**src/rtl/fetch_ctrl_pkg.sv**
```systemverilog
// Shared types and constants for the instruction fetch controller.
package fetch_ctrl_pkg;

  localparam int WORD_W = 16;
  localparam logic [WORD_W-1:0] DEFAULT_RESET_PC = 16'h0000;

  typedef enum logic [1:0] {
    IDLE = 2'd0,
    REQ  = 2'd1,
    WAIT = 2'd2,
    HOLD = 2'd3
  } fetch_state_t;

endpackage

```
**src/rtl/fetch_inst_buf.sv**
```systemverilog
// Single-entry holding register for the instruction offered to decode.
// Handshake: a word transfers on a clock edge where valid && ready; flush drops it.
module fetch_inst_buf
  import fetch_ctrl_pkg::*;
(
  input  logic              clock,
  input  logic              reset,
  input  logic              load,
  input  logic [WORD_W-1:0] load_data,
  input  logic [WORD_W-1:0] load_pc,
  input  logic              ready,
  input  logic              flush,
  output logic              valid,
  output logic [WORD_W-1:0] data,
  output logic [WORD_W-1:0] pc
);

  always_ff @(posedge clock or negedge reset) begin
    if (!reset) begin
      valid <= 1'b0;
      data  <= '0;
      pc    <= '0;
    end else if (load) begin
      valid <= 1'b1;
      data  <= load_data;
      pc    <= load_pc;
    end else if (flush || (valid && ready)) begin
      valid <= 1'b0;
    end
  end

endmodule

```
**src/rtl/fetch_ctrl.sv**
```systemverilog
// Instruction fetch controller: one outstanding memory request, redirect-aware.
// Optional FETCH_CTRL_HALT_EN adds halt/halted ports that stall new requests.
module fetch_ctrl
  import fetch_ctrl_pkg::*;
#(
  parameter logic [WORD_W-1:0] RESET_PC = DEFAULT_RESET_PC
) (
  input  logic              clock,
  input  logic              reset,
`ifdef FETCH_CTRL_HALT_EN
  input  logic              halt,
  output logic              halted,
`endif
  output logic              mem_req_valid,
  input  logic              mem_req_ready,
  output logic [WORD_W-1:0] mem_addr,
  input  logic              mem_rsp_valid,
  input  logic [WORD_W-1:0] mem_rsp_data,
  output logic              inst_valid,
  input  logic              inst_ready,
  output logic [WORD_W-1:0] inst_data,
  output logic [WORD_W-1:0] inst_pc,
  input  logic              redirect,
  input  logic [WORD_W-1:0] redirect_target,
  output fetch_state_t      fsm_state
);

  fetch_state_t      state, state_next;
  logic [WORD_W-1:0] pc;
  logic [WORD_W-1:0] inflight_addr;
  logic              discard;
  logic              halt_req;
  logic              req_fire;
  logic              rsp_take;
  logic              buf_flush;

`ifdef FETCH_CTRL_HALT_EN
  assign halt_req = halt;
  assign halted   = (state == REQ) && halt;
`else
  assign halt_req = 1'b0;
`endif

  assign req_fire  = mem_req_valid && mem_req_ready;
  assign rsp_take  = (state == WAIT) && mem_rsp_valid && !discard && !redirect;
  assign buf_flush = (state == HOLD) && redirect;
  assign fsm_state = state;

  always_ff @(posedge clock or negedge reset) begin
    if (!reset) state <= IDLE;
    else        state <= state_next;
  end

  always_comb begin
    state_next = state;
    case (state)
      IDLE: state_next = REQ;
      REQ:  if (req_fire) state_next = WAIT;
      // A response under redirect or pending discard is dropped and we refetch.
      WAIT: if (mem_rsp_valid) state_next = (redirect || discard) ? REQ : HOLD;
      HOLD: if (redirect || inst_ready) state_next = REQ;
      default: state_next = IDLE;
    endcase
  end

  always_comb begin
    mem_req_valid = (state == REQ) && !halt_req;
    mem_addr      = pc;
  end

  always_ff @(posedge clock or negedge reset) begin
    if (!reset) begin
      pc            <= RESET_PC;
      inflight_addr <= '0;
      discard       <= 1'b0;
    end else begin
      if (state != IDLE && redirect) pc <= redirect_target;
      else if (req_fire)             pc <= pc + 16'd1;

      if (req_fire) begin
        inflight_addr <= pc;
        discard       <= redirect;
      end else if (state == WAIT) begin
        if (mem_rsp_valid) discard <= 1'b0;
        else if (redirect) discard <= 1'b1;
      end
    end
  end

  fetch_inst_buf u_inst_buf (
    .clock     (clock),
    .reset     (reset),
    .load      (rsp_take),
    .load_data (mem_rsp_data),
    .load_pc   (inflight_addr),
    .ready     (inst_ready),
    .flush     (buf_flush),
    .valid     (inst_valid),
    .data      (inst_data),
    .pc        (inst_pc)
  );

endmodule

```
**config.mk**
```make
export PLATFORM = asap7
export DESIGN_NAME = fetch_ctrl
export DESIGN_NICKNAME = d
export VERILOG_FILES = /design/src/rtl/fetch_ctrl_pkg.sv /design/src/rtl/fetch_inst_buf.sv /design/src/rtl/fetch_ctrl.sv
export SDC_FILE = /design/constraint.sdc
export NUM_CORES = 1
export LEC_CHECK = 0
export BUFFER_PORTS_ARGS = -buffer_cell BUFx2_ASAP7_75t_R
export CAP_MARGIN = 20
export CORE_MARGIN = 2
export CORE_UTILIZATION = 40
export CORNER = WC
export CTS_CLUSTER_SIZE = 24
export DETAILED_ROUTE_END_ITERATION = 10
export SYNTH_ARGS = -nofsm -noshare
export SYNTH_HDL_FRONTEND = slang
export SYNTH_SLANG_ARGS = --single-unit
```
**constraint.sdc**
```tcl
# times in ps, capacitances in fF
create_clock -name clock -period 605 [get_ports clock]
set_input_delay 90.75 -clock clock [delete_from_list [all_inputs] [get_ports clock]]
set_output_delay 90.75 -clock clock [all_outputs]
set_load 10 [all_outputs]
```
# == Yosys cells after proc, flatten, opt, wreduce, memory -nomap -nowiden ==
# Cells that the tools add are included.
# word_totals
out_inout_bits,52
in_bits,38
word_cells,47
reg_bits,68
# op_classes
reduce_logical,20
add_sub_neg,1
n_mux,13
n_eq_ne,6
# op_table
operator,n
$mux W16,2
$add A16 B1 Y16 const B,1
$mux W2,4
$pmux W2 S4,1
$reduce_bool A2 Y1,4
$logic_and A1 B1 Y1,7
$mux W1,6
$eq A2 B2 Y1 const B,2
$ne A2 B2 Y1 const B,2
$logic_or A1 B1 Y1,3
$reduce_and A3 Y1,1
$reduce_bool A3 Y1,1
$eq A2 B1 Y1 const B,1
$logic_not A1 Y1,2
$logic_not A2 Y1,1
$ne A2 B1 Y1 const B,1
$reduce_and A2 Y1,1

# == Logic depth before layout (Yosys ltp) ==
# Gate-level depths: netlist of the first run.
# logic_depth
depth_word,5
mapped_depth,7
mapped_depth_nobuf,5

# == Hierarchy ==
# From an unflattened synthesis of the first run, not the netlist that was laid out.
# hier_totals
hier_cells,342
hier_area_um2,48.697
# modules_own_cells
module,area_per_inst_um2,instances,seq_area_each_um2,cells_each
fetch_ctrl,27.935,1,13.268,202
fetch_inst_buf,20.762,1,12.510,140

# == Worst setup path after synthesis of the first run ==
# No wires, ideal clock.
# synth_timing
kind,register -> register
start,"register state[1], in the netlist fsm_state[1]"
end,register u_inst_buf.valid
period_less_slack_ps,484.1
required_ps,571.7
t_arrival_ps,450.9
path_stages_with_launch,7
setup_slack_ps,120.9
setup_time_ps,33.3
n_path_buf,3
path_cell_list,DFFASRHQNx1 > INVx1 > AND4x1 > BUFx2 > BUFx2 > AO32x1 > BUFx2
# synth_between
elab_chain_len,5
elab_cells_between_ends,9
cone_classes,eq/ne (2); mux (1); reduce/logical (6)
# synth_rtl
item,line,source
start: declaration,fetch_ctrl.sv:28,"fetch_state_t state, state_next;"
start signal: assignment,fetch_ctrl.sv:51,else state <= state_next;
$eq A2 B2 Y1,fetch_ctrl.sv:45,assign rsp_take = (state == WAIT) && mem_rsp_valid && !discard && !redirect;
$logic_and A1 B1 Y1 (3 in a row),fetch_ctrl.sv:45,
$mux W1 or $reduce_bool A2 Y1 (tied branches),-,
end signal: assignment,fetch_inst_buf.sv:20,valid <= 1'b0;
end signal: assignment,fetch_inst_buf.sv:24,valid <= 1'b1;
end signal: assignment,fetch_inst_buf.sv:28,valid <= 1'b0;
end: declaration,fetch_inst_buf.sv:13,"output logic valid,"
# Several ways; a longest one is shown, not always the timed one.
# A chain may end at the register's enable or synchronous reset.

# == Worst setup path after layout of the first run ==
# layout_timing
start,"register pc[1], in the netlist mem_addr[1]"
end,"register pc[12], in the netlist mem_addr[12]"
# layout_between
elab_chain_len,3
# layout_rtl
item,line,source
start: declaration,fetch_ctrl.sv:29,logic [WORD_W-1:0] pc;
start signal: assignment,fetch_ctrl.sv:77,if (state != IDLE && redirect) pc <= redirect_target;
start signal: assignment,fetch_ctrl.sv:78,else if (req_fire) pc <= pc + 16'd1;
$add A16 B1 Y16,fetch_ctrl.sv:78,
$mux W16,fetch_ctrl.sv:78,
$mux W16,fetch_ctrl.sv:77,
# No other way between the ends. The select of a mux whose other input is x is not followed.

==> results.json, run 1 <==
{
  "p_per_area_mw_per_mm2": 10100,
  "cts_hold_buf": 0,
  "slew_headroom_pct": 15.1,
  "hp-class": "in -> reg",
  "rsz0062_at_grt": "false",
  "numPortBuffers": 89,
  "ff_latch_area_um2": 25.8,
  "postSynthAreaPerCell_um2": 0.149,
  "multi_input_area_um2": 17.6,
  "drc": 0,
  "ys_types": 27,
  "final_cell_mix": "BUFx2, DFFASRHQNx1, TIEHIx1, INVx1",
  "grt_pass1_wl_mm": 1.60,
  "drt-pass1-iter-count": 4,
  "grt_usage_pct": 5.55,
  "ys_seq_area_share_pct": 54.2,
  "synth_seq_cells": 68,
  "fin_tns_setup_ps": 0,
  "ys_warn_count": 1,
  "dr.first_iter.drc_count": 95,
  "drv_slew": 0,
  "antenna_left": 0,
  "cp.required_ps": 686,
  "final_nets": 506,
  "p_leak_nw": 514,
  "syn_inst": 318,
  "wl_per_cell_um": 1.83,
  "stdcell_count": 550,
  "drive_gt1_share_pct": 34.7,
  "grt_max_degree": 57,
  "setup_viol": 0,
  "n_antenna_cell": 0,
  "die_w_um": 14.9,
  "finalHoldViolCount": 0,
  "cts_root_buf": "BUFx4",
  "status": "finished, final reports clean",
  "rows": 39,
  "cts_setup_buffers": 0,
  "finalClockSkew_ps": 6.21,
  "crit_type": "reg -> reg",
  "busiest_layer": "M2",
  "tightest_slew_ps": 272,
  "cts_resized": 0,
  "start_util_pct": 41.8,
  "grt_pass1_vias": 3026,
  "fp.dieArea_um2": 222,
  "clk_pin_slew_ps": 31,
  "via_per_inst": 6.00,
  "io_pins": 90,
  "cts_max_level": 3,
  "cts_buffers": 9,
  "path_max_fanout": 9,
  "syn_to_final_growth_pct": 25.3,
  "core_um2": 114,
  "chipHeight_um": 14.9,
  "final_common_cell": "BUFx2",
  "grt_use_m2_pct": 12.7,
  "cts.path.max_buffers": 2,
  "cts.sinks": 68,
  "maxCapViolCount": 0,
  "place.gp.congestion": 0.533,
  "routed_wl_mm": 1.01,
  "cts_tree": "built",
  "grt-ovfl-total": 0,
  "crit_path_start_kind": "flip-flop",
  "fin_crit_sh_pct": 80.8,
  "critPathArrivalTime_ps": 570,
  "syn-cell-area_um2": 47.5,
  "endpoint_kind": "flip-flop",
  "period_needed_ps": 489,
  "place_ws_ps": 125,
  "setup_ws_ps": 116,
  "hpwlAfterDp_um": 755,
  "ir_drop_mv": 3.91,
  "grtUsagem4_pct": 2.30,
  "worstSkewPairLatency_ps": 90,
  "vias": 3298,
  "place_inst": 535,
  "fillers": 677,
  "finalPower_uw": 599,
  "m3_usage_pct": 9.65,
  "clock.fmax_mhz": 2050
}
## where the power goes
group	internal, mW	total, mW	switching [mW]	leakage (nW)
clock network	0.0369	0.0707	0.0338	27.7
registers	0.170	0.202	0.0315	159
logic	0.107	0.326	0.218	327
total	0.315	0.599	0.284	514
## cells in the mapped netlist, drive strengths merged
master	number	area (um^2)
AND2	4	0.408
AND3	21	1.84
AND4	1	0.102
AO21	27	2.36
AO221	3	0.437
AO222	8	1.40
AO32	4	0.467
AOI211	1	0.175
BUF	19	1.50
DFFASRHQN	68	25.8
INV	58	2.57
NAND2	34	2.97
NOR2	8	0.700
OA21	34	3.47
OAI21	2	0.233
OR2	3	0.321
OR3	6	0.525
OR4	7	0.729
TIEHI	1	0.0437
XNOR2	9	1.49
## final timing paths
| check | from | endpoint | slack, ps | depth (start not counted) |
|---|---|---|---|---|
| max | mem_addr[1]$_DFFE_PN0P_ | mem_addr[12]$_DFFE_PN0P_ | 116 | 5 |
| min | redirect_target[0] | mem_addr[0]$_DFFE_PN0P_ | 29 | 2 |
| max reg2reg | mem_addr[1]$_DFFE_PN0P_ | mem_addr[12]$_DFFE_PN0P_ | 116 | 5 |
| min reg2reg | inflight_addr[9]$_DFFE_PN0P_ | u_inst_buf.pc[9]$_DFFE_PN0P_ | 101 | 2 |
| max in group asynchronous | reset | u_inst_buf.pc[11]$_DFFE_PN0P_ | 394 | 2 |
| min in group asynchronous | reset | mem_addr[10]$_DFFE_PN0P_ | 39 | 1 |
## worst max-delay path, cell delays in order, from the launching register on
cell and delay, ps:
DFFASRHQNx1 118, OR4x2 89, OR4x1 99, OR4x1 76
XNOR2x1 34, AO222x2 63
## flip-flops by register name, summed over array words and instances (netlist names)
name and count:
u_inst_buf.valid 1, fsm_state 2, discard 1, inflight_addr 16, mem_addr 16, u_inst_buf.data 16
u_inst_buf.pc 16
## kinds of logic (layout without fill, tap and decap cells)
| family | count (synthesis) | in the layout | synth area share, % |
|---|---|---|---|
| AO/OA/AOI/OAI | 79 | 79 | 18.0 |
| XOR/XNOR | 9 | 9 | 3.13 |
| buffers and inverters | 77 | 164 | 8.56 |
| flip-flops | 68 | 68 | 54.2 |
| other | 1 | 68 | 0.0921 |
| AND/OR/NAND/NOR | 84 | 84 | 16.0 |
## layout make-up
| class | instances | share of cell area, % |
|---|---|---|
| clock buffer | 14 | 2.67 |
| clock inverter | 1 | 0.122 |
| inverter | 58 | 4.31 |
| multi-input combinational | 172 | 29.6 |
| sequential | 68 | 43.3 |
| tap | 78 | 3.82 |
| tie | 68 | 5.00 |
| timing repair buffer | 91 | 11.2 |
## per-stage QoR
stage,hold slack (ps),util [%],cell area [um^2]
floorplan,62.5,-,50.4
detailed placement,101,50.9,57.9
global placement,102,50.9,57.9
CTS,25.9,52.3,59.5
global route,19.9,52.3,59.5
finish,28.6,52.3,59.5
## per-layer routing
metal  wire (um)  vias up
M4            99       64
M6             0        0
M5            63        0
M1             -     1267
M3           434      201
M2           410     1766
M7             0        -
Note: power is estimated with default switching activity, not from simulation.
==> run 2: changes to the inputs <==
--- a/config.mk
+++ b/config.mk
@@ -12,6 +12,7 @@
 export CORNER = WC
 export CTS_CLUSTER_SIZE = 24
 export DETAILED_ROUTE_END_ITERATION = 10
+export PLACE_DENSITY = 0.66
 export SYNTH_ARGS = -nofsm -noshare
 export SYNTH_HDL_FRONTEND = slang
 export SYNTH_SLANG_ARGS = --single-unit
==> constraint.sdc (replaced) <==
# times in ps, capacitances in fF
create_clock -name clock -period 410 [get_ports clock]
set_input_delay 61.5 -clock clock [delete_from_list [all_inputs] [get_ports clock]]
set_output_delay 61.5 -clock clock [all_outputs]
set_load 10 [all_outputs]
==> run 2 against run 1 <==
Effect of this change: setup slack lost 140 ps; final cell count grew 4.7%; combinational power grew 56%; the flow now finishes with violations (setup timing); core utilization grew 2.0 points; via count grew 7.2%; worst hold slack lost 22 ps; sequential cell count is the same; fmax grew 13%; critical endpoint is now mem_addr[15]$_DFFE_PN0P_; sequential power grew 45%.
==> results.json, run 2 (synthesis gave the netlist of run 1 again) <==
{
  "rsz0062_at_grt": "true",
  "routed_wl_mm": 1.03,
  "setup_ws_ps": -23.6,
  "critPathArrivalTime_ps": 515,
  "cp_num_buf_inv": 0,
  "dpl-instance-area_um2": 59.9,
  "maxCapViolCount": 0,
  "place.gp.congestion": 0.535,
  "fp.dieArea_um2": 222,
  "path_max_fanout": 6,
  "grt_usage_pct": 5.72,
  "slew_headroom_pct": 42.2,
  "finalHoldViolCount": 0,
  "grt_pass1_vias": 3215,
  "cts_max_level": 3,
  "syn_to_final_growth_pct": 30.0,
  "violations": "setup timing",
  "numPortBuffers": 89,
  "wl_per_cell_um": 1.79,
  "clk_pin_slew_ps": 33,
  "drv_slew": 0,
  "dr.first_iter.drc_count": 82,
  "hp-class": "in -> reg",
  "io_pins": 90,
  "place_ws_ps": -19.0,
  "ir_drop_mv": 6.66,
  "drt-pass1-iter-count": 5,
  "cts_tree": "built",
  "fin_tns_setup_ps": -94.9,
  "p_per_area_mw_per_mm2": 14600,
  "cp_top_family": "simple AND/OR/NAND/NOR gates",
  "postLayoutCellArea_um2": 61.8,
  "tightest_slew_ps": 185,
  "final_common_cell": "BUFx2",
  "antenna_left": 0,
  "crit_top_cell": "OR4x1",
  "crit_chain": "OR4x2, OR4x1, OR4x1, XNOR2x1, AO222x2",
  "cp.required_ps": 492,
  "endpoint_kind": "flip-flop",
  "cts_root_buf": "BUFx4",
  "p_leak_nw": 558,
  "hpwlAfterDp_um": 805,
  "chipHeight_um": 14.9,
  "start_util_pct": 41.8,
  "final_cell_mix": "BUFx2, DFFASRHQNx1, TIEHIx1, INVx1",
  "critPathSlowestCell": "DFFASRHQNx1",
  "period_needed_ps": 434,
  "final_nets": 532,
  "grt_pass1_wl_mm": 1.65,
  "n_antenna_cell": 0,
  "cts.sinks": 68,
  "grt_max_degree": 38,
  "crit_path_start_kind": "flip-flop",
  "setup_viol": 6,
  "slowest_delay_ps": 96,
  "status": "finished with violations",
  "grt-ovfl-total": 0,
  "vias": 3537,
  "rows": 39,
  "drc": 0,
  "die_w_um": 14.9,
  "crit_type": "reg -> reg",
  "cts.path.max_buffers": 2,
  "fin_crit_sh_pct": 106,
  "clock.fmax_mhz": 2310,
  "core_um2": 114,
  "cts_buffers": 9,
  "drive_gt1_share_pct": 38.6,
  "via_per_inst": 6.14,
  "finalClockSkew_ps": 5.76,
  "worstSkewPairLatency_ps": 90
}
[run 2: area by class of cell]
class	instances	area, um^2
Tap cell	78	2.27
Clock inverter	3	0.233
Sequential cell	68	25.8
Tie cell	68	2.97
Clock buffer	12	1.40
Inverter	58	2.62
Fill cell	616	51.9
Multi-Input combinational cell	172	17.6
Timing Repair Buffer	117	8.86
[run 2: repair_timing]
item | CTS | global route
hold buffers | 3 | 0
setup endpoints to repair | 6 | 23
hold endpoints to repair | 38 | 0
gates resized for setup | 0 | 1
pin swaps | 2 | 0
setup buffers | 0 | 0
[run 2: power breakdown]
group          switching [mW]  internal (mW)
registers              0.0406          0.251
logic                   0.334          0.173
clock network          0.0532         0.0512
[run 2: worst paths after layout]
path	start	end	slack [ps]	cells after the start
max in group asynchronous	reset	mem_addr[11]$_DFFE_PN0P_	250	3
worst min register to register	inflight_addr[2]$_DFFE_PN0P_	u_inst_buf.pc[2]$_DFFE_PN0P_	101	2
worst max register to register	mem_addr[3]$_DFFE_PN0P_	mem_addr[15]$_DFFE_PN0P_	-24	5
min in group asynchronous	reset	mem_addr[7]$_DFFE_PN0P_	10	2
worst max-delay path	mem_addr[3]$_DFFE_PN0P_	mem_addr[15]$_DFFE_PN0P_	-24	5
worst min-delay path	redirect_target[8]	mem_addr[8]$_DFFE_PN0P_	7	2
[run 2: worst register-to-register path, stage delays in order (launching register included)]
cell and delay (ps):
DFFASRHQNx1 96, OR4x2 77, OR4x1 85, OR4x1 71, XNOR2x1 34, AO222x2 62
[run 2: layer usage]
metal / vias to the layer above / GRT usage (%) / share of wire [%] / routed length, um
M4: 70 / 2.30 / 10 / 106
M3: 241 / 10.4 / 45 / 469
M1: 1317 / - / - / -
M6: 0 / 0 / 0 / 0
M7: - / 0 / 0 / 0
M2: 1909 / 12.4 / 37 / 383
M5: 0 / 3.11 / 7.0 / 72
[run 2: through the flow]
stage | hold WS [ps] | cells | power, mW | util (%)
detailed placement | 95.9 | 558 | 0.807 | 52.7
floorplan | 33.3 | 385 | 0.700 | -
global route | 0.478 | 576 | 0.937 | 54.3
CTS | 4.82 | 576 | 0.911 | 54.3
global placement | 96.1 | 558 | 0.804 | 52.7
finish | 6.82 | 576 | 0.905 | 54.3
==> run 3: changes to the inputs <==
--- a/config.mk
+++ b/config.mk
@@ -10,9 +10,9 @@
 export CORE_MARGIN = 2
 export CORE_UTILIZATION = 40
 export CORNER = WC
+export CTS_BUF_LIST = BUFx8_ASAP7_75t_R
 export CTS_CLUSTER_SIZE = 24
 export DETAILED_ROUTE_END_ITERATION = 10
-export PLACE_DENSITY = 0.66
 export SYNTH_ARGS = -nofsm -noshare
 export SYNTH_HDL_FRONTEND = slang
 export SYNTH_SLANG_ARGS = --single-unit
==> constraint.sdc (replaced) <==
# times in ps, capacitances in fF
create_clock -name clock -period 456 [get_ports clock]
set_input_delay 68.4 -clock clock [delete_from_list [all_inputs] [get_ports clock]]
set_output_delay 68.4 -clock clock [all_outputs]
set_load 10 [all_outputs]
==> run 3 against run 2 <==
Effect of this change: the run now ends clean; fmax decreased by 2.7%; clock power increased by 9%; non-clock buffer count decreased by 11; count of clock-buffer cells in the layout decreased by 1; worst hold slack improved by 12 ps; highest routed layer unchanged; critical path type unchanged; core utilization decreased by 0.37 points; combinational power decreased by 12%.
==> results.json, run 3 (synthesis gave the netlist of run 1 again) <==
{
  "numPortBuffers": 89,
  "final_cell_mix": "BUFx2, DFFASRHQNx1, TIEHIx1, INVx1",
  "antenna_left": 0,
  "final_nets": 521,
  "place.gp.congestion": 0.525,
  "drt-m2-wl_um": 421,
  "cts.path.max_buffers": 2,
  "syn_to_final_growth_pct": 29.1,
  "cts.sinks": 68,
  "grt_usage_pct": 5.61,
  "fp.dieArea_um2": 222,
  "grt-ovfl-total": 0,
  "maxCapViolCount": 0,
  "cts_tree": "built",
  "crit_type": "reg -> reg",
  "hpwlAfterDp_um": 803,
  "drt-pass1-iter-count": 3,
  "n_antenna_cell": 0,
  "slew_headroom_pct": 44.0,
  "cts_hold_buf": 0,
  "period_needed_ps": 446,
  "rsz0062_at_grt": "false",
  "tightest_slew_ps": 179,
  "drc": 0,
  "via_per_inst": 5.95,
  "wl_per_cell_um": 1.81,
  "grt_pass1_wl_mm": 1.63,
  "grt_pass1_vias": 3057,
  "cts_root_buf": "BUFx8",
  "endpoint_kind": "flip-flop",
  "crit_path_start_kind": "flip-flop",
  "cts_max_level": 3,
  "io_pins": 90,
  "ir_drop_mv": 5.53,
  "core_um2": 114,
  "final_common_cell": "BUFx2",
  "vias": 3367,
  "drv_slew": 0,
  "hp-class": "in -> async",
  "clk_pin_slew_ps": 21,
  "p_per_area_mw_per_mm2": 13500,
  "critPathArrivalTime_ps": 511,
  "worstSkewPairLatency_ps": 74,
  "finalHoldViolCount": 0,
  "cts_buffers": 9,
  "die_w_um": 14.9,
  "wl_m3_um": 446,
  "fin_crit_sh_pct": 97.7,
  "fillers": 649,
  "grt_max_degree": 40,
  "route.m4.wl_um": 99,
  "cp.required_ps": 521,
  "p_leak_nw": 550,
  "final_core_util_pct": 53.9,
  "rows": 39,
  "dr.first_iter.drc_count": 100,
  "path_max_fanout": 9,
  "chipHeight_um": 14.9,
  "fin_tns_setup_ps": 0,
  "start_util_pct": 41.8,
  "finalClockSkew_ps": 3.98,
  "routed_wl_mm": 1.03,
  "clock.fmax_mhz": 2240,
  "status": "finished, final reports clean",
  "setup_viol": 0,
  "drive_gt1_share_pct": 36.7,
  "maxUsedRoutingLayer": "M5"
}
-- run 3: changes by cell type in the layout (fill, tap and decap cells not counted) --
cell,previous run,this run
BUFx8,0,11
BUFx2,111,101
BUFx4,9,0
INVx1,54,58
INVx3,4,1
BUFx10,2,0
BUFx6f,4,2
INVx2,2,4
INVx4,1,0
OR4x1,6,5
OR4x2,1,2
-- run 3: path summary, 6_finish.rpt --
kind | from | slack [ps] | cells past startpoint | endpoint
worst max-delay path | mem_addr[3]$_DFFE_PN0P_ | 10 | 5 | mem_addr[12]$_DFFE_PN0P_
worst min-delay path | reset | 19 | 1 | mem_addr[12]$_DFFE_PN0P_
worst max register to register | mem_addr[3]$_DFFE_PN0P_ | 10 | 5 | mem_addr[12]$_DFFE_PN0P_
worst min register to register | u_inst_buf.data[11]$_DFFE_PN0P_ | 103 | 2 | u_inst_buf.data[11]$_DFFE_PN0P_
max in group asynchronous | reset | 306 | 2 | u_inst_buf.data[13]$_DFFE_PN0P_
min in group clock | redirect_target[0] | 27 | 2 | mem_addr[0]$_DFFE_PN0P_
-- run 3: timing repair --
item	in CTS	in global routing
endpoints found under the hold margin	0	0
setup endpoints to repair	0	2
setup buffers	0	0
gates resized for setup	0	1
-- run 3: power breakdown --
group	leakage [nW]	switching (mW)	internal [mW]	total (mW)
sequential	159	0.0371	0.227	0.264
combinational	352	0.298	0.151	0.449
clock	38.8	0.0475	0.0656	0.113
-- run 3: layer usage --
| metal | global-route usage, % | vias up |
|---|---|---|
| M3 | 10.0 | 198 |
| M6 | 0 | 0 |
| M2 | 13.0 | 1810 |
| M5 | 2.43 | 0 |
| M1 | - | 1296 |
| M7 | 0 | - |
| M4 | 2.27 | 63 |
-- run 3: final cells by class --
cell class	instances	area [um^2]	share of cell area, %
clock inverter	5	0.248	0.404
sequential	68	25.8	42.0
clock buffer	11	1.92	3.14
multi-input combinational	172	17.6	28.8
tap	78	2.27	3.71
tie	68	2.97	4.85
inverter	58	2.60	4.23
timing repair buffer	106	7.92	12.9
-- run 3: critical path, stage by stage (launching register included) --
cell and delay, ps:
DFFASRHQNx1 95, OR4x2 77, OR4x2 96, OR4x1 72, XNOR2x1 35, AO222x2 62
-- run 3: stage by stage --
| step | area, um^2 | setup WS [ps] | hold WS [ps] | power (mW) | cells |
|---|---|---|---|---|---|
| floorplan | 50.5 | -7.79 | 40.2 | 0.629 | 385 |
| global placement | 59.2 | 13.1 | 102 | 0.718 | 550 |
| detailed placement | 59.2 | 7.04 | 102 | 0.720 | 550 |
| CTS | 61.3 | 3.78 | 24.2 | 0.833 | 566 |
| global route | 61.4 | 3.40 | 22.4 | 0.855 | 566 |
| finish | 61.4 | 10.3 | 19.2 | 0.827 | 566 |
